`src/rtl/freq_sel_pkg.sv`:
```
// Shared definitions for the operator frequency-select path.
// Holds the sel_freq code points (also decoded by the downstream divider),
// the button debounce FSM state encoding and a one-hot LED decode helper.
package freq_sel_pkg;

  // Frequency select codes seen by the 100 MHz divider.
  localparam logic [1:0] SEL_1HZ  = 2'd0;
  localparam logic [1:0] SEL_2HZ  = 2'd1;
  localparam logic [1:0] SEL_5HZ  = 2'd2;
  localparam logic [1:0] SEL_10HZ = 2'd3;

  // Per-button debounce FSM states. The debounced level is high in
  // PRESSED and CHECK_RELEASE.
  typedef enum logic [1:0] {
    IDLE          = 2'd0,
    CHECK_PRESS   = 2'd1,
    PRESSED       = 2'd2,
    CHECK_RELEASE = 2'd3
  } db_state_e;

  // One-hot LED pattern for a select code: bit n set when sel == n.
  function automatic logic [3:0] sel_onehot(input logic [1:0] sel);
    return 4'b0001 << sel;
  endfunction

endpackage : freq_sel_pkg

```
`src/rtl/btn_debounce.sv`:
```
// Purpose : 2-flop synchronizer plus debounce FSM for one raw push button.
// Latency : press_evt fires DEBOUNCE_CYCLES cycles after the first synchronized-high cycle.
// Backpressure: none; the raw button is sampled every cycle, press_evt is a single-cycle pulse.
//
// Ports:
//   clk       - system clock
//   rst       - asynchronous active-high reset
//   btn       - raw button, asynchronous to clk, active-high
//   level     - debounced button level (high in PRESSED / CHECK_RELEASE)
//   press_evt - one-cycle pulse on the CHECK_PRESS -> PRESSED transition
module btn_debounce
  import freq_sel_pkg::*;
#(
  parameter int unsigned DEBOUNCE_CYCLES = 2_000_000
) (
  input  logic clk,
  input  logic rst,
  input  logic btn,
  output logic level,
  output logic press_evt
);

  // The counter only ever has to reach DEBOUNCE_CYCLES-1; keep at least one
  // bit so a degenerate DEBOUNCE_CYCLES of 1 still elaborates.
  localparam int CW = (DEBOUNCE_CYCLES > 1) ? $clog2(DEBOUNCE_CYCLES) : 1;
  localparam logic [CW-1:0] CNT_LAST = CW'(DEBOUNCE_CYCLES - 1);

  logic          sync1_q;
  logic          sync2_q;
  db_state_e     state_q;
  db_state_e     state_d;
  logic [CW-1:0] cnt_q;
  logic [CW-1:0] cnt_d;

  // Two-flop synchronizer; nothing downstream looks at the raw input.
  always_ff @(posedge clk or posedge rst) begin
    if (rst) begin
      sync1_q <= 1'b0;
      sync2_q <= 1'b0;
    end else begin
      sync1_q <= btn;
      sync2_q <= sync1_q;
    end
  end

  always_ff @(posedge clk or posedge rst) begin
    if (rst) begin
      state_q <= IDLE;
      cnt_q   <= '0;
    end else begin
      state_q <= state_d;
      cnt_q   <= cnt_d;
    end
  end

  // Each CHECK_* state needs DEBOUNCE_CYCLES consecutive cycles of the new
  // value (counter 0..DEBOUNCE_CYCLES-1); any opposite sample aborts back to
  // the state it came from with the counter cleared.
  always_comb begin
    state_d   = state_q;
    cnt_d     = cnt_q;
    press_evt = 1'b0;
    unique case (state_q)
      IDLE: begin
        cnt_d = '0;
        if (sync2_q) begin
          state_d = CHECK_PRESS;
        end
      end
      CHECK_PRESS: begin
        if (!sync2_q) begin
          state_d = IDLE;
          cnt_d   = '0;
        end else if (cnt_q == CNT_LAST) begin
          state_d   = PRESSED;
          cnt_d     = '0;
          press_evt = 1'b1;
        end else begin
          cnt_d = cnt_q + 1'b1;
        end
      end
      PRESSED: begin
        cnt_d = '0;
        if (!sync2_q) begin
          state_d = CHECK_RELEASE;
        end
      end
      CHECK_RELEASE: begin
        if (sync2_q) begin
          state_d = PRESSED;
          cnt_d   = '0;
        end else if (cnt_q == CNT_LAST) begin
          state_d = IDLE;
          cnt_d   = '0;
        end else begin
          cnt_d = cnt_q + 1'b1;
        end
      end
      default: begin
        state_d = IDLE;
        cnt_d   = '0;
      end
    endcase
  end

  assign level = (state_q == PRESSED) || (state_q == CHECK_RELEASE);

endmodule : btn_debounce

```
`src/rtl/freq_sel_ctrl.sv`:
```
// Purpose : operator up/down buttons -> 2-bit sel_freq for the 100 MHz divider, LED and change strobe.
// Latency : sel_freq/led_sel/sel_changed register one cycle after a debounced press event.
// Backpressure: none; inputs are free-running buttons and outputs update every cycle.
//
// Ports:
//   clk         - system clock (100 MHz)
//   rst         - asynchronous active-high reset
//   btn_up      - raw up button, asynchronous to clk
//   btn_dn      - raw down button, asynchronous to clk
//   sel_freq    - divider select: 0=1 Hz, 1=2 Hz, 2=5 Hz, 3=10 Hz
//   sel_changed - one-cycle pulse in the cycle sel_freq takes a new value
//   led_sel     - one-hot copy of sel_freq
module freq_sel_ctrl
  import freq_sel_pkg::*;
#(
  parameter int unsigned SYS_FREQ        = 100_000_000,
  parameter int unsigned DEBOUNCE_CYCLES = 2_000_000,
  parameter int unsigned HOLD_CYCLES     = 100_000_000
) (
  input  logic       clk,
  input  logic       rst,
  input  logic       btn_up,
  input  logic       btn_dn,
  output logic [1:0] sel_freq,
  output logic       sel_changed,
  output logic [3:0] led_sel
);

  // SYS_FREQ only documents the clock the cycle counts are derived from; it
  // appears solely in this elaboration-time sanity guard.
  if (SYS_FREQ == 0) begin : g_sys_freq_zero
  end

  // The hold counter must be able to hold HOLD_CYCLES itself (its saturation
  // value), hence the +1 before taking the log.
  localparam int HW = (HOLD_CYCLES > 0) ? $clog2(HOLD_CYCLES + 1) : 1;
  localparam logic [HW-1:0] HOLD_MAX  = HW'(HOLD_CYCLES);
  localparam logic [HW-1:0] HOLD_LAST = HW'(HOLD_CYCLES - 1);

  logic          up_level_unused;
  logic          up_evt;
  logic          dn_level;
  logic          dn_evt;

  logic [HW-1:0] hold_q;
  logic [HW-1:0] hold_d;
  logic          hold_clr;

  logic [1:0]    sel_q;
  logic [1:0]    sel_d;
  logic          chg_q;
  logic          chg_d;
  logic [3:0]    led_q;
  logic [3:0]    led_d;

  // The up button only acts on press events; its level is not needed here.
  btn_debounce #(
    .DEBOUNCE_CYCLES(DEBOUNCE_CYCLES)
  ) u_db_up (
    .clk      (clk),
    .rst      (rst),
    .btn      (btn_up),
    .level    (up_level_unused),
    .press_evt(up_evt)
  );

  btn_debounce #(
    .DEBOUNCE_CYCLES(DEBOUNCE_CYCLES)
  ) u_db_dn (
    .clk      (clk),
    .rst      (rst),
    .btn      (btn_dn),
    .level    (dn_level),
    .press_evt(dn_evt)
  );

  // Hold counter: number of consecutive cycles the debounced down level has
  // been high, saturating. The clear fires on the cycle that takes it to
  // HOLD_CYCLES; saturation makes that happen once per press.
  always_comb begin
    hold_d   = hold_q;
    hold_clr = 1'b0;
    if (!dn_level) begin
      hold_d = '0;
    end else if (hold_q != HOLD_MAX) begin
      hold_d   = hold_q + 1'b1;
      hold_clr = (hold_q == HOLD_LAST);
    end
  end

  // Selection update. The long-hold clear overrides any same-cycle event;
  // simultaneous up and down presses cancel.
  always_comb begin
    sel_d = sel_q;
    if (hold_clr) begin
      sel_d = SEL_1HZ;
    end else if (up_evt && !dn_evt) begin
      sel_d = sel_q + 2'd1;
    end else if (dn_evt && !up_evt) begin
      sel_d = sel_q - 2'd1;
    end
    chg_d = (sel_d != sel_q);
    led_d = sel_onehot(sel_d);
  end

  always_ff @(posedge clk or posedge rst) begin
    if (rst) begin
      hold_q <= '0;
      sel_q  <= SEL_1HZ;
      chg_q  <= 1'b0;
      led_q  <= 4'b0001;
    end else begin
      hold_q <= hold_d;
      sel_q  <= sel_d;
      chg_q  <= chg_d;
      led_q  <= led_d;
    end
  end

  assign sel_freq    = sel_q;
  assign sel_changed = chg_q;
  assign led_sel     = led_q;

endmodule : freq_sel_ctrl
```
`config.mk`:
```
export PLATFORM = ihp-sg13g2
export DESIGN_NAME = freq_sel_ctrl
export DESIGN_NICKNAME = d
export VERILOG_FILES = /design/src/rtl/freq_sel_pkg.sv /design/src/rtl/btn_debounce.sv /design/src/rtl/freq_sel_ctrl.sv
export SDC_FILE = /design/constraint.sdc
export NUM_CORES = 1
export LEC_CHECK = 0
export BUFFER_PORTS_ARGS = -buffer_cell sg13g2_buf_2
export CAP_MARGIN = 30
export CORE_MARGIN = 24
export CORE_UTILIZATION = 35
export CTS_CLUSTER_DIAMETER = 50
export DETAILED_ROUTE_END_ITERATION = 10
export REMOVE_ABC_BUFFERS = 1
export SETUP_SLACK_MARGIN = 0.1
export SYNTH_ARGS = -nofsm -noshare
export SYNTH_HDL_FRONTEND = slang
export SYNTH_SLANG_ARGS = --single-unit
```
`constraint.sdc`:
```
create_clock -name clk -period 4.93 [get_ports clk]
set_input_delay 0.7395 -clock clk [delete_from_list [all_inputs] [get_ports clk]]
set_output_delay 0.7395 -clock clk [all_outputs]
set_load 0.005 [all_outputs]
```
`ihp-sg13g2_excerpts/config.mk`:
```
# From ihp-sg13g2/config.mk (excerpt)
# The design's config.mk overrides what is set with ?=.
export DONT_USE_CELLS += \
sg13g2_lgcp_1 \
sg13g2_sighold \
sg13g2_slgcp_1 \
sg13g2_dfrbp_2
export IO_PLACER_V ?= Metal2
export IO_PLACER_H ?= Metal3
export CORE_MARGIN ?= 17.5
export PLACE_DENSITY ?= 0.65
export MIN_ROUTING_LAYER    ?= Metal2
export MAX_ROUTING_LAYER    ?= Metal5
```
`ihp-sg13g2_excerpts/tech.lef`:
```
# From ihp-sg13g2/lef/sg13g2_tech.lef (excerpt)
LAYER Metal1
  TYPE ROUTING ;
  DIRECTION HORIZONTAL ;
  PITCH 0.42 ;
  WIDTH 0.16 ;
END Metal1
LAYER Metal2
  TYPE ROUTING ;
  DIRECTION VERTICAL ;
  PITCH 0.48 ;
  WIDTH 0.20 ;
END Metal2
LAYER Metal3
  TYPE ROUTING ;
  DIRECTION HORIZONTAL ;
  PITCH 0.42 ;
  WIDTH 0.20 ;
END Metal3
LAYER Metal4
  TYPE ROUTING ;
  DIRECTION VERTICAL ;
  PITCH 0.48 ;
  WIDTH 0.20 ;
END Metal4
LAYER Metal5
  TYPE ROUTING ;
  DIRECTION HORIZONTAL ;
  PITCH 0.42 ;
  WIDTH 0.20 ;
END Metal5
# From ihp-sg13g2/lef/sg13g2_stdcell.lef (excerpt)
SITE CoreSite
  CLASS CORE ;
  SIZE 0.48 BY 3.78 ;
END CoreSite
```
`ihp-sg13g2_excerpts/setRC.tcl`:
```
# From ihp-sg13g2/setRC.tcl (excerpt)
# kohm/um and pF/um, for estimates until the routed wires are extracted.
set_layer_rc -layer Metal2 -resistance 2.53519E-03 -capacitance 1.69121E-04
set_layer_rc -layer Metal3 -resistance 1.54329E-03 -capacitance 1.82832E-04
set_layer_rc -layer Metal4 -resistance 6.31424E-04 -capacitance 1.66454E-04
set_layer_rc -layer Metal5 -resistance 6.84051E-04 -capacitance 8.57431E-05
set_wire_rc -signal -resistance 2.07259E-03 -capacitance 1.73072E-04
set_wire_rc -clock -resistance 2.48603E-03 -capacitance 1.44812E-04
```
`ihp-sg13g2_excerpts/cells.lib`:
```
/* Excerpt of the cell library that the flow read, with its values unchanged. It holds, for a
   selection of cell families, the type with the most instances after synthesis of the first run.
   Some cells of the worst setup path after synthesis of the first run are included. Delay tables
   are given for some arcs of that path, cut to the rows and columns near its slews and loads. Of an
   arc's conditions, only those that set its delay on the path are kept. Further tables are
   examples, with their first few index points only. Everything else is left out. */
/* ihp-sg13g2/lib/sg13g2_stdcell_typ_1p20V_25C.lib */
library (sg13g2_stdcell_typ_1p20V_25C) {
  delay_model : table_lookup;
  capacitive_load_unit (1,pf);
  leakage_power_unit : "1pW";
  time_unit : "1ns";
  voltage_unit : "1V";
  input_threshold_pct_fall : 50;
  input_threshold_pct_rise : 50;
  nom_temperature : 25;
  nom_voltage : 1.2;
  output_threshold_pct_fall : 50;
  output_threshold_pct_rise : 50;
  slew_lower_threshold_pct_fall : 20;
  slew_lower_threshold_pct_rise : 20;
  slew_upper_threshold_pct_fall : 80;
  slew_upper_threshold_pct_rise : 80;
  operating_conditions (sg13g2_stdcell_typ_1p20V_25C) {
    process : 1;
    temperature : 25;
    voltage : 1.2;
  }
  power_lut_template (POWER_7x7ds1) {
    variable_1 : input_transition_time;
    variable_2 : total_output_net_capacitance;
  }
  lu_table_template (TIMING_DELAY_7x7ds1) {
    variable_1 : input_net_transition;
    variable_2 : total_output_net_capacitance;
  }
  power_lut_template (passive_POWER_7x1ds1) {
    variable_1 : input_transition_time;
  }
  cell (sg13g2_and2_1) {
    area : 9.072;
    cell_leakage_power : 137.61;
    pin (X) {
      direction : "output";
      function : "(A*B)";
      timing () {
        related_pin : "B";
        timing_sense : positive_unate;
        timing_type : combinational;
        cell_fall (TIMING_DELAY_7x7ds1) {
          index_1 ("0.0186, 0.0966, 0.174");
          index_2 ("0.001, 0.0234");
          values ( \
            "0.0614448, 0.117965", \
            "0.0973659, 0.155017", \
            "0.120862, 0.179861" \
          );
        }
      }
    }
    pin (A) {
      direction : "input";
      capacitance : 0.00254256;
      rise_capacitance : 0.00254437;
      fall_capacitance : 0.00254074;
    }
    pin (B) {
      direction : "input";
      capacitance : 0.00253612;
      rise_capacitance : 0.0025895;
      fall_capacitance : 0.00248274;
    }
  }
  cell (sg13g2_dfrbpq_1) {
    area : 48.9888;
    cell_leakage_power : 510.516;
    pin (Q) {
      direction : "output";
      function : "IQ";
    }
    pin (CLK) {
      direction : "input";
      capacitance : 0.00276968;
      rise_capacitance : 0.00296935;
      fall_capacitance : 0.00253673;
      internal_power () {
        rise_power (passive_POWER_7x1ds1) {
          index_1 ("0.0186, 0.0966");
          values ( \
            "0.0110468, 0.0106605" \
          );
        }
      }
    }
    pin (D) {
      direction : "input";
      capacitance : 0.00141962;
      rise_capacitance : 0.00140953;
      fall_capacitance : 0.00142972;
    }
    pin (RESET_B) {
      direction : "input";
      capacitance : 0.00508666;
      rise_capacitance : 0.00509659;
      fall_capacitance : 0.00507838;
    }
    ff (IQ,IQN) {
      clear : "RESET_B'";
      clocked_on : "CLK";
      next_state : "D";
    }
  }
  cell (sg13g2_nand4_1) {
    area : 10.8864;
    pin (Y) {
      direction : "output";
      function : "!(A*B*C*D)";
      timing () {
        related_pin : "B";
        timing_sense : negative_unate;
        timing_type : combinational;
        cell_fall (TIMING_DELAY_7x7ds1) {
          index_1 ("0.0186, 0.0966");
          index_2 ("0.001, 0.0234, 0.039");
          values ( \
            "0.0712232, 0.249198, 0.371532", \
            "0.0971045, 0.281225, 0.404159" \
          );
        }
      }
    }
    pin (A) {
      direction : "input";
      capacitance : 0.00287103;
      rise_capacitance : 0.00290247;
      fall_capacitance : 0.00283958;
    }
    pin (B) {
      direction : "input";
      capacitance : 0.00301034;
      rise_capacitance : 0.00310698;
      fall_capacitance : 0.00291369;
    }
    pin (C) {
      direction : "input";
      capacitance : 0.00302907;
      rise_capacitance : 0.00313842;
      fall_capacitance : 0.00291972;
    }
    pin (D) {
      direction : "input";
      capacitance : 0.00299934;
      rise_capacitance : 0.00312127;
      fall_capacitance : 0.00287742;
    }
  }
  cell (sg13g2_nor2_1) {
    area : 7.2576;
    cell_leakage_power : 82.9235;
    pin (Y) {
      direction : "output";
      function : "!(A+B)";
      internal_power () {
        related_pin : "B";
        rise_power (POWER_7x7ds1) {
          index_1 ("0.0186, 0.0966");
          index_2 ("0.001, 0.0234");
          values ( \
            "0.00214703, 0.00254861", \
            "0.00206685, 0.00230515" \
          );
        }
      }
    }
    pin (A) {
      direction : "input";
      capacitance : 0.00304068;
      rise_capacitance : 0.00301218;
      fall_capacitance : 0.00306918;
    }
    pin (B) {
      direction : "input";
      capacitance : 0.00291906;
      rise_capacitance : 0.00299277;
      fall_capacitance : 0.00284534;
    }
  }
  cell (sg13g2_nor3_2) {
    area : 16.3296;
    pin (Y) {
      direction : "output";
      function : "!(A+B+C)";
      timing () {
        related_pin : "A";
        timing_sense : negative_unate;
        timing_type : combinational;
        cell_rise (TIMING_DELAY_7x7ds1) {
          index_1 ("0.0966, 0.174, 0.3294");
          index_2 ("0.001, 0.0468");
          values ( \
            "0.0948904, 0.301871", \
            "0.109775, 0.323608", \
            "0.128533, 0.362803" \
          );
        }
      }
    }
    pin (A) {
      direction : "input";
      capacitance : 0.00575969;
      rise_capacitance : 0.00569391;
      fall_capacitance : 0.00582547;
    }
    pin (B) {
      direction : "input";
      capacitance : 0.0057518;
      rise_capacitance : 0.00575015;
      fall_capacitance : 0.00575344;
    }
    pin (C) {
      direction : "input";
      capacitance : 0.00557185;
      rise_capacitance : 0.00574315;
      fall_capacitance : 0.00540054;
    }
  }
  cell (sg13g2_xnor2_1) {
    area : 14.5152;
    pin (Y) {
      direction : "output";
      function : "!(A^B)";
      timing () {
        related_pin : "B";
        timing_sense : positive_unate;
        timing_type : combinational;
        when : "A";
        cell_fall (TIMING_DELAY_7x7ds1) {
          index_1 ("0.0186, 0.0966, 0.174");
          index_2 ("0.001, 0.0234, 0.039");
          values ( \
            "0.0719399, 0.16319, 0.226812", \
            "0.103958, 0.197621, 0.261463", \
            "0.124748, 0.219568, 0.283388" \
          );
        }
      }
    }
    pin (A) {
      direction : "input";
      capacitance : 0.00562179;
      rise_capacitance : 0.00565498;
      fall_capacitance : 0.0055886;
    }
    pin (B) {
      direction : "input";
      capacitance : 0.00508831;
      rise_capacitance : 0.00510961;
      fall_capacitance : 0.00506701;
    }
  }
}
```
Word-level counts from Yosys, hierarchy flattened

Cells that the tools add are included.

Add/sub/neg operators: 5
Shift operators: 1
Multiplexer cells: 35
Reductions and logical operators: 11
Equality and inequality tests: 20

Operators with widths:

| kind                                                                    | number |
|---|---|
| 21-bit two-way mux                                                      | 6 |
| 21-bit case mux with 3 select lines                                     | 2 |
| 27-bit two-way mux                                                      | 2 |
| 21-bit by 1-bit adder with 21-bit output, second input constant         | 2 |
| 21-bit == test, second input constant                                   | 2 |
| 2-bit two-way mux                                                       | 15 |
| 27-bit by 1-bit adder with 27-bit output, second input constant         | 1 |
| 27-bit == test, second input constant                                   | 1 |
| 27-bit inequality test, second input constant                           | 1 |
| 2-bit case mux with 4 select lines                                      | 2 |
| 2-bit == test, second input constant                                    | 4 |
| 1-bit two-way mux                                                       | 8 |
| 4-bit AND reduction                                                     | 2 |
| 2-bit by 1-bit inequality test with 1-bit output, second input constant | 3 |
| 3-bit by 1-bit inequality test with 1-bit output, second input constant | 2 |
| 3-bit inequality test, second input constant                            | 2 |
| 2-bit by 1-bit == test with 1-bit output, second input constant         | 2 |
| 2-bit logical NOT                                                       | 2 |
| 2-bit inequality test, second input constant                            | 2 |
| 2-bit OR reduction                                                      | 2 |
| 1-bit by 2-bit left shift with 4-bit output, first input constant       | 1 |
| 2-bit by 1-bit adder with 2-bit output, second input constant           | 1 |
| 1-bit logical AND                                                       | 2 |
| 1-bit logical NOT                                                       | 2 |
| 3 further kinds                                                         | 3 |

Bits of input ports: 4
Word-level logic and storage cells: 84
Flip-flop bits (word level): 84
Output and inout bits: 7

Logic depth before layout (Yosys ltp)

Gate-level depths: netlist of the first run.

Depth in word-level cells: 10
Gate-level depth with buffers: 9
Mapped depth without buffers: 6

Modules after synthesis

Synthesis of the first run repeated with hierarchy kept, for this count alone.

Cells, all modules: 465
Area, all modules: 8119.4 µm²

By module, submodules not included:

| module        | area an instance (µm²) | times used | cells each |
|---|---|---|---|
| btn_debounce  | 2364.2                 | 2          | 134 |
| freq_sel_ctrl | 3391.0                 | 1          | 197 |

Worst setup path after synthesis of the first run

No wires, ideal clock.

Path type: register -> register
Start point: reg hold_q[1]
End point: reg hold_q[24]
Buffers on the path: 2
Path slack: 3.568 ns
Data required time: 4.813 ns
Stages on the path, launching flop included: 9
Arrival: 1.245 ns
Cell sequence: dfrbpq_1 -> buf_8 -> nand4_1 -> nor3_2 -> and4_1 -> buf_2 -> nand4_1 -> xnor2_1 -> and2_1

Longest elaborated chain between the ends: 3

RTL lines:

| element                                  | RTL line             | source |
|---|---|---|
| from (decl)                              | freq_sel_ctrl.sv:45  | `logic [HW-1:0] hold_q;` |
| from (signal assigned)                   | freq_sel_ctrl.sv:113 | `hold_q <= hold_d;` |
| 27-bit by 1-bit adder with 27-bit output | freq_sel_ctrl.sv:86  | `hold_d = hold_q + 1'b1;` |
| 27-bit two-way mux                       | freq_sel_ctrl.sv:85  | `end else if (hold_q != HOLD_MAX) begin` |
| 27-bit two-way mux                       | freq_sel_ctrl.sv:83  | `if (!dn_level) begin` |

Several ways; a longest one is shown, not always the timed one. The select of a mux whose other input is x is not followed.
A chain may end at the register's enable or synchronous reset.

The excerpt's cells in the synthesized netlist of the first run

Instances and area:

| library cell                  | number | total area (µm²) |
|---|---|---|
| dfrbpq_1                      | 84     | 4115.1 |
| nor2_1                        | 61     | 442.7 |
| and2_1                        | 38     | 344.7 |
| xnor2_1                       | 37     | 537.1 |
| nand4_1                       | 17     | 185.1 |
| nor3_2                        | 3      | 49.0 |
| types not in the excerpt (26) | 180    | 1901.4 |
| all cells                     | 420    | 7575.0 |

Slew, load and delay along the worst setup path after synthesis of the first run

No wires, ideal clock.

Path type: register -> register
Launch clock arrival: 0.0000 ns

Arc by arc:

| library cell | pins     | edges        | input transition (ns) | fanout | output load (pF) | cell delay (ns) | arrival at the output (ns) |
|---|---|---|---|---|---|---|---|
| dfrbpq_1     | CLK to Q | rise to rise | 0.0000                | 1      | 0.0087           | 0.1698          | 0.1698 |
| buf_8        | A to X   | rise to rise | 0.0467                | 6      | 0.0200           | 0.0770          | 0.2468 |
| nand4_1      | B to Y   | rise to fall | 0.0248                | 4      | 0.0224           | 0.2442          | 0.4910 |
| nor3_2       | A to Y   | fall to rise | 0.2745                | 3      | 0.0104           | 0.1683          | 0.6593 |
| and4_1       | D to X   | rise to rise | 0.1217                | 1      | 0.0027           | 0.1805          | 0.8398 |
| buf_2        | A to X   | rise to rise | 0.0381                | 6      | 0.0207           | 0.0958          | 0.9355 |
| nand4_1      | D to Y   | rise to fall | 0.0539                | 1      | 0.0051           | 0.1272          | 1.0627 |
| xnor2_1      | B to Y   | fall to fall | 0.0985                | 1      | 0.0025           | 0.1107          | 1.1734 |
| and2_1       | B to X   | fall to fall | 0.0382                | 1      | 0.0014           | 0.0716          | 1.2450 |

Arrival: 1.2450 ns
Data required time: 4.8133 ns
Path slack: 3.5683 ns

==> results.py, run 1 <==
metrics = {
    "worst_setup_path": {
        "start_kind": "input port",
        "cpMostUsedCell": "buf_1",
        "critPathMaxFanout": 8,
        "worst-r2r-cell-count": 6,
        "crit_end": "hold_q[12]$_DFFE_PP0P_",
        "cp-end-kind": "asynchronous set/reset pin",
        "crit_chain": "buf_2 > inv_1 > buf_1 > buf_1 > buf_1 > buf_1",
        "r2r_start": "u_db_dn.cnt_q[0]$_DFF_PP0_",
        "max_stage_delay_ps": 250,
        "path_class": "in -> async",
        "r2r-end": "u_db_dn.cnt_q[18]$_DFF_PP0_",
        "slowest_stage": "buf_1",
        "crit_arrival_ps": 1890,
        "r2r_slack_ps": 3360,
        "crit_start": "rst",
        "worstPathRequired_ps": 5050,
    },
    "clocking": {
        "post_cts_resized": 0,
        "path_clk_slew_ps": 30,
        "clockRootBuffer": "buf_8",
        "htree_levels": 4,
        "cts_sinks": 84,
        "clockBufferDepth": 2,
        "cts_buffers": 17,
        "postCtsSetupBuffers": 0,
        "cts_tree": "done",
        "hold_buffers": 0,
        "clock_latency_ps": 300,
    },
    "global_route": {
        "grt_max_degree": 17,
        "overflow": 0,
        "grt_pass1_wl_um": 17700,
        "grt_usage": 0.0388,
        "antenna_found_initial": 0,
        "grt_pass1_vias": 3009,
    },
    "yosys": {
        "syn_area_mm2": 0.00758,
        "synthDominantCellAreaShare": 0.543,
        "yosys-top-cells-area": "dfrbpq_1 (54%), xnor2_1 (7.1%), xor2_1 (5.9%)",
        "yosysMostFrequentCell": "dfrbpq_1",
        "ys_seq_elements": 84,
        "netlist_top_cells_count": "dfrbpq_1 (84), nor2_1 (61), and2_1 (38), xnor2_1 (37)",
        "synth_area_per_cell_um2": 18.0,
        "ys_types": 32,
        "synth_top_flop_cell": "dfrbpq_1",
        "postSynthCellCount": 420,
        "yosysWarnings": 1,
        "yosysSeqAreaShare": 0.543,
        "yosysTopAreaCell": "dfrbpq_1",
    },
    "finish": {
        "fin_nets": 453,
        "syn2layout_area_growth_pct": 11.0,
        "final_core_util": 0.398,
        "drive_above_1_share": 0.0763,
        "n_antenna_cell": 0,
    },
    "timing": {
        "finalHoldViolCount": 0,
        "slew_headroom": 0.845,
        "skew_ps": 6.44,
        "timing.final.crit_share": 0.361,
        "worstMarginPinSlew_ps": 388,
        "fin_setup_tns_ps": 0,
        "finalSetupViolCount": 0,
        "fmaxAchievable_mhz": 563,
        "drv_fanout": 1,
        "fin_crit_ps": 1780,
        "rsz0062_at_grt": "no",
        "final_max_slew_viol_count": 0,
        "setup_slack_ps": 3150,
    },
    "outcome": {
        "status": "complete, but fails checks",
        "violations": "max-fanout violations",
    },
    "pwr": {
        "combPwrFrac": 0.011,
        "p_total_w": 0.00166,
        "powerDensity_mw_per_mm2": 197,
        "p_leak_nw": 839,
        "pwr-share-seq": 0.559,
        "pwr-share-clk": 0.430,
        "ir_worst_vdd_mv": 2.54,
        "switchingPower_w": 0.000236,
        "netSwitchingFraction": 0.142,
        "p_int_w": 0.00142,
    },
    "drt": {
        "routed-via-count": 2800,
        "routed_wl_um": 10200,
        "ant_nets": 0,
        "drtIter0Drc": 134,
        "drc": 0,
        "avgViaCountPerCell": 6.10,
        "wl_per_cell_um": 22.3,
        "dr.pass1.iters": 4,
    },
    "worst_hold_path": {
        "hold_depth": 0,
        "hp-class": "reg -> reg",
    },
    "floorplanning": {
        "fp.dieW_um": 195,
        "placementRows": 38,
        "core_mm2": 0.0211,
        "die_y_um": 195,
        "die-area_mm2": 0.0381,
        "tap_cells": 0,
        "num_io_pins": 11,
        "initial_core_util": 0.359,
    },
    "run": {
        "drv_cap": 0,
    },
    "placed_design": {
        "pre_cts_ws_ps": 2790,
        "gp_congestion": 0.476,
        "hpwl_um": 7500,
        "io_buffer_count": 10,
    },
}
==> sequential cells by signal, summed over array words and instances, names as in the netlist <==
signal	cells
u_db_dn.sync1_q	1
u_db_up.sync1_q	1
led_sel	4
u_db_up.state_q	2
u_db_dn.state_q	2
sel_changed	1
u_db_up.cnt_q	21
u_db_dn.sync2_q	1
sel_freq	2
u_db_dn.cnt_q	21
hold_q	27
u_db_up.sync2_q	1
==> cell families after synthesis <==
kind of cell | Yosys count | synth area share
muxes | 3 | 0.00719
and+or+nand+nor | 217 | 0.263
AOI/OAI and AO/OA | 11 | 0.0146
xor gates and xnor gates | 68 | 0.130
DFF | 84 | 0.543
buffers and inverters | 37 | 0.0412
==> power groups by stage <==
stage / combinational (W) / clock (W) / sequential [W]
finish: 0.0000175 / 0.000714 / 0.000926
global route: 0.0000200 / 0.000753 / 0.000926
CTS: 0.0000181 / 0.000726 / 0.000926
detailed placement: 0.0000181 / 0 / 0.000935
global placement: 0.0000175 / 0 / 0.000934
floorplan: 0.0000108 / 0 / 0.000936
==> how the worst min path moves through the flow <==
stage | start | endpoint | slack [ps]
floorplan | u_db_dn.sync1_q$_DFF_PP0_ | u_db_dn.sync2_q$_DFF_PP0_ | 180
global route | u_db_dn.sync1_q$_DFF_PP0_ | u_db_dn.sync2_q$_DFF_PP0_ | 200
CTS | u_db_dn.sync1_q$_DFF_PP0_ | u_db_dn.sync2_q$_DFF_PP0_ | 190
finish | u_db_dn.sync1_q$_DFF_PP0_ | u_db_dn.sync2_q$_DFF_PP0_ | 190
detailed placement | u_db_dn.sync1_q$_DFF_PP0_ | u_db_dn.sync2_q$_DFF_PP0_ | 190
global placement | u_db_up.sync1_q$_DFF_PP0_ | u_db_up.sync2_q$_DFF_PP0_ | 190
==> layer usage <==
layer | routed length (µm) | global-route usage
Metal4 | 55 | 0
Metal3 | 4470 | 0.0615
Metal5 | 0 | 0
Metal2 | 5720 | 0.0974
==> critical path: cells and delay by family <==
family / cells / cell delay (ps)
buffers and inverters: 6 / 1140
==> layout make-up <==
cell class                      instances  area (µm²)
Multi-Input combinational cell        299        3150
Inverter                               17        92.5
Clock inverter                         12        65.3
Fill cell                            1275       12700
Timing Repair Buffer                   30         236
Clock buffer                           17         749
Sequential cell                        84        4120
==> metrics by stage <==
stage / instances / area [µm²] / hold slack, ps
global placement: 430 / 7590 / 188
finish: 459 / 8410 / 194
detailed placement: 430 / 7590 / 188
floorplan: 400 / 7360 / 184
global route: 459 / 8410 / 199
CTS: 459 / 8410 / 194
==> placed cells by master (no fill, tap or decap), types with 4 or more instances in the layout <==
master	n
dfrbpq_1	84
nor2_1	61
and2_1	38
xnor2_1	37
nand2_1	31
xor2_1	31
inv_1	29
buf_1	20
nand3_1	18
nand4_1	17
buf_16	16
buf_2	10
nor2b_1	8
nor3_1	8
and4_1	7
nor4_1	5
a21oi_1	5
and3_1	4
(Power assumes the default switching activity.)
==> run 2, diff against run 1 <==
clock period = 1.74 ns   (was 4.93 ns; I/O delays follow)
==> run 2 against run 1 <==
  * The run still ends with max-fanout violations unresolved
  * Final area rose by 0.47%
  * Clock power rose to 2.8 times the previous value
  * Clock skew increased by 0.81 ps
  * Utilization increased by 0.19 points
  * Register-to-register slack got worse by 3100 ps
  * Sequential cell count unchanged
  * Total power rose to 2.8 times the previous value
==> results.py, run 2 (synthesis results as in run 1) <==
metrics = {
    "global_route": {
        "grt_usage": 0.0388,
        "antenna_found_initial": 0,
        "grt_pass1_wl_um": 17700,
        "grt_max_degree": 17,
        "grt_pass1_vias": 3007,
        "overflow": 0,
    },
    "placed_design": {
        "place_area_mm2": 0.00762,
        "gp_congestion": 0.475,
        "hpwl_um": 7620,
        "pre_cts_ws_ps": 206,
        "io_buffer_count": 10,
    },
    "clocking": {
        "htree_levels": 4,
        "cts_sinks": 84,
        "cts_tree": "done",
        "path_clk_slew_ps": 30,
        "clock_latency_ps": 290,
        "hold_buffers": 0,
        "clockBufferDepth": 2,
        "clockRootBuffer": "buf_8",
        "cts_buffers": 17,
    },
    "pwr": {
        "powerDensity_mw_per_mm2": 556,
        "p_leak_nw": 834,
        "ir_worst_vdd_mv": 7.50,
    },
    "worst_setup_path": {
        "crit_arrival_ps": 1690,
        "path_class": "reg -> reg",
        "crit_start": "hold_q[0]$_DFFE_PP0P_",
        "crit_end": "hold_q[26]$_DFFE_PP0P_",
        "critPathMaxFanout": 7,
        "worst-r2r-cell-count": 6,
        "start_kind": "flop",
        "r2r_slack_ps": 230,
        "r2r_start": "hold_q[0]$_DFFE_PP0P_",
        "worstPathRequired_ps": 1920,
        "r2r-end": "hold_q[26]$_DFFE_PP0P_",
        "cp-end-kind": "flop",
    },
    "drt": {
        "avgViaCountPerCell": 6.07,
        "ant_nets": 0,
        "dr.pass1.iters": 4,
        "routed-via-count": 2815,
        "drc": 0,
        "wl_per_cell_um": 22.2,
        "routed_wl_um": 10300,
        "drtIter0Drc": 91,
    },
    "timing": {
        "worstMarginPinSlew_ps": 316,
        "drv_fanout": 1,
        "fin_crit_ps": 1510,
        "rsz0062_at_grt": "no",
        "finalHoldViolCount": 0,
        "slew_headroom": 0.874,
        "fmaxAchievable_mhz": 662,
        "setup_slack_ps": 229,
        "final_max_slew_viol_count": 0,
        "skew_ps": 7.25,
        "finalSetupViolCount": 0,
        "timing.final.crit_share": 0.868,
    },
    "finish": {
        "n_antenna_cell": 0,
        "drive_above_1_share": 0.0797,
        "finalInstanceArea_mm2": 0.00845,
        "top_regs": "hold_q: 27 flops, u_db_dn.cnt_q: 21 flops, u_db_up.cnt_q: 21 flops",
        "syn2layout_area_growth_pct": 11.5,
        "largest_register_ffs": 27,
        "fin_nets": 458,
        "final_common_cell": "dfrbpq_1",
        "mostFrequentLayoutCells": "dfrbpq_1 (84), nor2_1 (61), and2_1 (38), xnor2_1 (37)",
        "top_register": "hold_q",
    },
    "outcome": {
        "status": "complete, but fails checks",
        "violations": "max-fanout violations",
    },
    "floorplanning": {
        "die-area_mm2": 0.0381,
        "num_io_pins": 11,
        "core_mm2": 0.0211,
        "initial_core_util": 0.359,
        "tap_cells": 0,
        "fp.dieW_um": 195,
        "placementRows": 38,
        "die_y_um": 195,
    },
    "worst_hold_path": {
        "hold_depth": 1,
        "worst_hold_startpoint": "btn_up",
        "hp-class": "in -> reg",
    },
    "run": {
        "drv_cap": 0,
    },
}
run 2: cell count changes in the layout (fill, tap and decap cells not counted), sizes merged:
cell / change
buf: +5
run 2: through the flow:
step                       util  cells  power, W  TNS [ps]  hold slack, ps
after global placement    0.361    434   0.00270         0             189
after floorplan               -    400   0.00268    -15420             184
final                     0.400    464   0.00469         0            54.5
after detailed placement  0.361    434   0.00270         0             189
after CTS                 0.400    463   0.00473         0            40.9
after global routing      0.400    464   0.00481         0            19.5
run 2: how the worst min path moves through the flow:
stage | end | slack, ps
finish | u_db_up.sync1_q$_DFF_PP0_ | 50
global route | u_db_up.sync1_q$_DFF_PP0_ | 20
CTS | u_db_dn.sync1_q$_DFF_PP0_ | 40
detailed placement | u_db_dn.sync2_q$_DFF_PP0_ | 190
global placement | u_db_dn.sync2_q$_DFF_PP0_ | 190
floorplan | u_db_dn.sync2_q$_DFF_PP0_ | 180
run 2: critical path, stage by stage, from the launching register on:
cell      delay, ps
dfrbpq_1        240
nand4_1         310
nor4_2          230
nand4_1         280
nor3_2          120
xor2_1          120
and2_1           90
run 2: layout make-up:
type	count	area [µm²]
inverters	17	92.5
fillers	1287	12700
repair buffers	35	276
clock buffers	17	749
clock inverters	12	65.3
flip-flops and latches	84	4120
multi-input cells	299	3150
run 2: layer usage:
metal   GRT usage  vias to the layer above  share of wire  wire length (µm)
Metal4          0                        0          0.011               115
Metal3     0.0630                       34           0.45              4670
Metal1          -                     1526              -                 -
Metal2     0.0957                     1255           0.54              5520
Metal5          0                        -              0                 0
run 2: power breakdown:
group,switching (W),internal (W)
Combinational,0.0000382,0.0000128
Sequential,0.00000551,0.00262
Clock,0.000622,0.00139
run 2: what timing repair did:
item	4_1_cts	5_1_grt
endpoints found under the hold margin	0	0
resized for setup	0	0
setup endpoints to repair	0	4
setup buffers	0	1
==> run 3, diff against run 2 <==
SYNTH_HIERARCHICAL = 1   (was default)
==> run 3 against run 2 <==
  * The run still ends with max-fanout violations unresolved
  * Critical path depth is 3 higher
  * Count of clock-buffer cells in the layout stayed put
  * Critical endpoint is now led_sel[1]$_DFF_PP0_
  * Final area is 8.0% higher
  * Die area is 5.4% higher
  * Total power hardly changed
  * Register-to-register slack hardly changed
==> results.py, run 3 <==
metrics = {
    "outcome": {
        "status": "complete, but fails checks",
        "violations": "max-fanout violations",
    },
    "drt": {
        "wl_per_cell_um": 25.0,
        "routedLengthmetal2_um": 6930,
        "avgViaCountPerCell": 6.78,
        "dr.pass1.iters": 4,
        "wl_metal3_um": 5580,
        "dr_wl_metal4_um": 415,
        "ant_nets": 0,
        "routed-via-count": 3504,
        "drtIter0Drc": 235,
        "drc": 0,
        "routed_wl_um": 12900,
    },
    "worst_setup_path": {
        "critPathMaxFanout": 8,
        "worstPathRequired_ps": 1910,
        "cpMostUsedCell": "nand2b_1",
        "cp-end-kind": "flop",
        "path_class": "reg -> reg",
        "max_stage_delay_ps": 240,
        "slowest_stage": "dfrbpq_1",
        "crit_arrival_ps": 1660,
        "crit_buf_inv": 1,
        "crit_chain": "nand2b_1 > nor4_2 > nand4_1 > nor3_1 > buf_2 > xnor2_1 > mux2_1 > nand2b_1 > a21oi_1",
        "start_kind": "flop",
        "cpLargestDelayFamily": "simple AND/OR/NAND/NOR gates",
    },
    "yosys": {
        "syn_area_mm2": 0.00812,
        "synthDominantCellAreaShare": 0.507,
        "netlist_top_cells_count": "dfrbpq_1 (84), nor2_1 (40), nand4_1 (28), o21ai_1 (25), nor3_1 (24)",
        "yosysTopAreaCell": "dfrbpq_1",
        "synth_area_per_cell_um2": 17.5,
        "yosysMostFrequentCell": "dfrbpq_1",
        "yosysWarnings": 5,
        "synth_top_flop_cell": "dfrbpq_1",
        "yosysSeqAreaShare": 0.507,
        "ys_types": 29,
        "yosys-top-cells-area": "dfrbpq_1 (51%), xnor2_1 (3.9%), xor2_1 (3.9%)",
        "ys_seq_elements": 84,
        "postSynthCellCount": 465,
    },
    "global_route": {
        "antenna_found_initial": 0,
        "grt_usage": 0.0461,
        "overflow": 0,
        "grt_max_degree": 17,
        "grt_pass1_vias": 3587,
        "grt_pass1_wl_um": 21700,
    },
    "finish": {
        "drive_above_1_share": 0.0812,
        "final_core_util": 0.407,
        "fin_nets": 511,
        "syn2layout_area_growth_pct": 12.4,
        "top_regs": "hold_q: 27 flops, u_db_dn/cnt_q: 21 flops, u_db_up/cnt_q: 21 flops",
        "top_register": "hold_q",
        "stdcell_count": 517,
        "final_common_cell": "dfrbpq_1",
        "n_antenna_cell": 0,
        "mostFrequentLayoutCells": "dfrbpq_1 (84), nor2_1 (40), buf_1 (31), inv_1 (30), nand4_1 (28)",
        "largest_register_ffs": 27,
    },
    "clocking": {
        "hold_buffers": 0,
        "clock_latency_ps": 300,
        "cts_sinks": 84,
        "htree_levels": 4,
        "cts_tree": "done",
        "clockRootBuffer": "buf_8",
        "clockBufferDepth": 2,
        "path_clk_slew_ps": 30,
        "cts_buffers": 17,
    },
    "timing": {
        "skew_ps": 6.18,
        "drv_fanout": 1,
        "finalSetupViolCount": 0,
        "finalHoldViolCount": 0,
        "worstMarginPinSlew_ps": 429,
        "fin_crit_ps": 1500,
        "fin_setup_tns_ps": 0,
        "final_max_slew_viol_count": 0,
        "timing.final.crit_share": 0.860,
        "slew_headroom": 0.829,
        "rsz0062_at_grt": "yes",
        "fmaxAchievable_mhz": 668,
    },
    "pwr": {
        "switchingPower_w": 0.000666,
        "p_total_w": 0.00469,
        "pwr-share-clk": 0.430,
        "netSwitchingFraction": 0.142,
        "pwr-share-seq": 0.560,
        "powerDensity_mw_per_mm2": 514,
        "combPwrFrac": 0.010,
        "ir_worst_vdd_mv": 6.16,
        "p_int_w": 0.00403,
        "p_leak_nw": 875,
    },
    "placed_design": {
        "io_buffer_count": 10,
        "gp_congestion": 0.453,
        "place_inst": 486,
        "hpwl_um": 9350,
    },
    "floorplanning": {
        "tap_cells": 0,
        "placementRows": 39,
        "num_io_pins": 11,
        "core_mm2": 0.0224,
        "die-area_mm2": 0.0401,
        "initial_core_util": 0.362,
        "die_y_um": 200,
        "fp.dieW_um": 200,
    },
    "worst_hold_path": {
        "hp-class": "in -> reg",
    },
    "run": {
        "drv_cap": 0,
    },
}
==> run 3: cell types whose count changed after synthesis, sizes merged, moves of 10 or more <==
cell	previous run	this run
o21ai	2	25
a221oi	1	11
or3	3	17
a21oi	5	18
nor2	61	42
nor3	11	26
xnor2	37	22
nand4	17	28
and2	38	10
==> run 3: worst register-to-register path: cells and delay by family, from the launching register on <==
kind | cells | stage delay (ps)
and+or+nand+nor | 5 | 620
DFF | 1 | 240
xor gates and xnor gates | 1 | 150
buffers and inverters | 1 | 140
muxes | 1 | 140
AOI/OAI and AO/OA | 1 | 80
==> run 3: power groups by stage <==
stage	logic, W	clock network [W]	registers, W
5_1_grt	0.0000559	0.00213	0.00262
3_3_place_gp	0.0000490	0	0.00265
3_5_place_dp	0.0000502	0	0.00265
2_1_floorplan	0.0000288	0	0.00265
4_1_cts	0.0000507	0.00206	0.00262
6_report	0.0000488	0.00202	0.00263
==> run 3: routing by layer <==
layer,share of wire,GRT usage
Metal2,0.54,0.118
Metal3,0.43,0.0714
Metal4,0.032,0.000334
Metal5,0,0
==> run 3: stage by stage <==
step | cell area (µm²) | setup WS [ps] | hold WS, ps
final | 9120 | 244 | 54.7
after global routing | 9120 | 93.4 | 28.8
after CTS | 9080 | 156 | 38.2
after detailed placement | 8260 | 171 | 188
after global placement | 8260 | 222 | 185
after floorplan | 7930 | 85.5 | 184
==> run 3: cells by family (layout without fill, tap and decap cells) <==
logic type / Yosys count / after routing / synth area share
DFF: 84 / 84 / 0.507
buffers and inverters: 40 / 92 / 0.0355
and+or+nand+nor: 232 / 232 / 0.288
xor gates and xnor gates: 44 / 44 / 0.0787
AOI/OAI and AO/OA: 56 / 56 / 0.0704
muxes: 9 / 9 / 0.0201
==> run 3: final cells by class <==
cell class	count	area (µm²)
sequential	84	4120
clock buffer	17	749
multi-input combinational	341	3740
timing repair buffer	45	352
clock inverter	12	65.3
inverter	18	98.0
fill	1355	13300
==> run 3: final timing paths <==
kind / to / depth (start not counted) / slack, ps / startpoint
worst max-delay path: led_sel[1]$_DFF_PP0_ / 9 / 240 / u_db_dn/cnt_q[13]$_DFF_PP0_
worst min-delay path: u_db_dn/sync1_q$_DFF_PP0_ / 1 / 50 / btn_dn
worst max register to register: led_sel[1]$_DFF_PP0_ / 9 / 240 / u_db_dn/cnt_q[13]$_DFF_PP0_
worst min register to register: u_db_dn/sync2_q$_DFF_PP0_ / 0 / 190 / u_db_dn/sync1_q$_DFF_PP0_
max in group asynchronous: u_db_up/cnt_q[12]$_DFF_PP0_ / 4 / 990 / rst
min in group asynchronous: u_db_dn/sync2_q$_DFF_PP0_ / 2 / 300 / rst
==> run 3: timing repair <==
item	CTS	global route
gates resized for setup	0	5
endpoints found under the setup margin	0	7
setup buffers	0	2
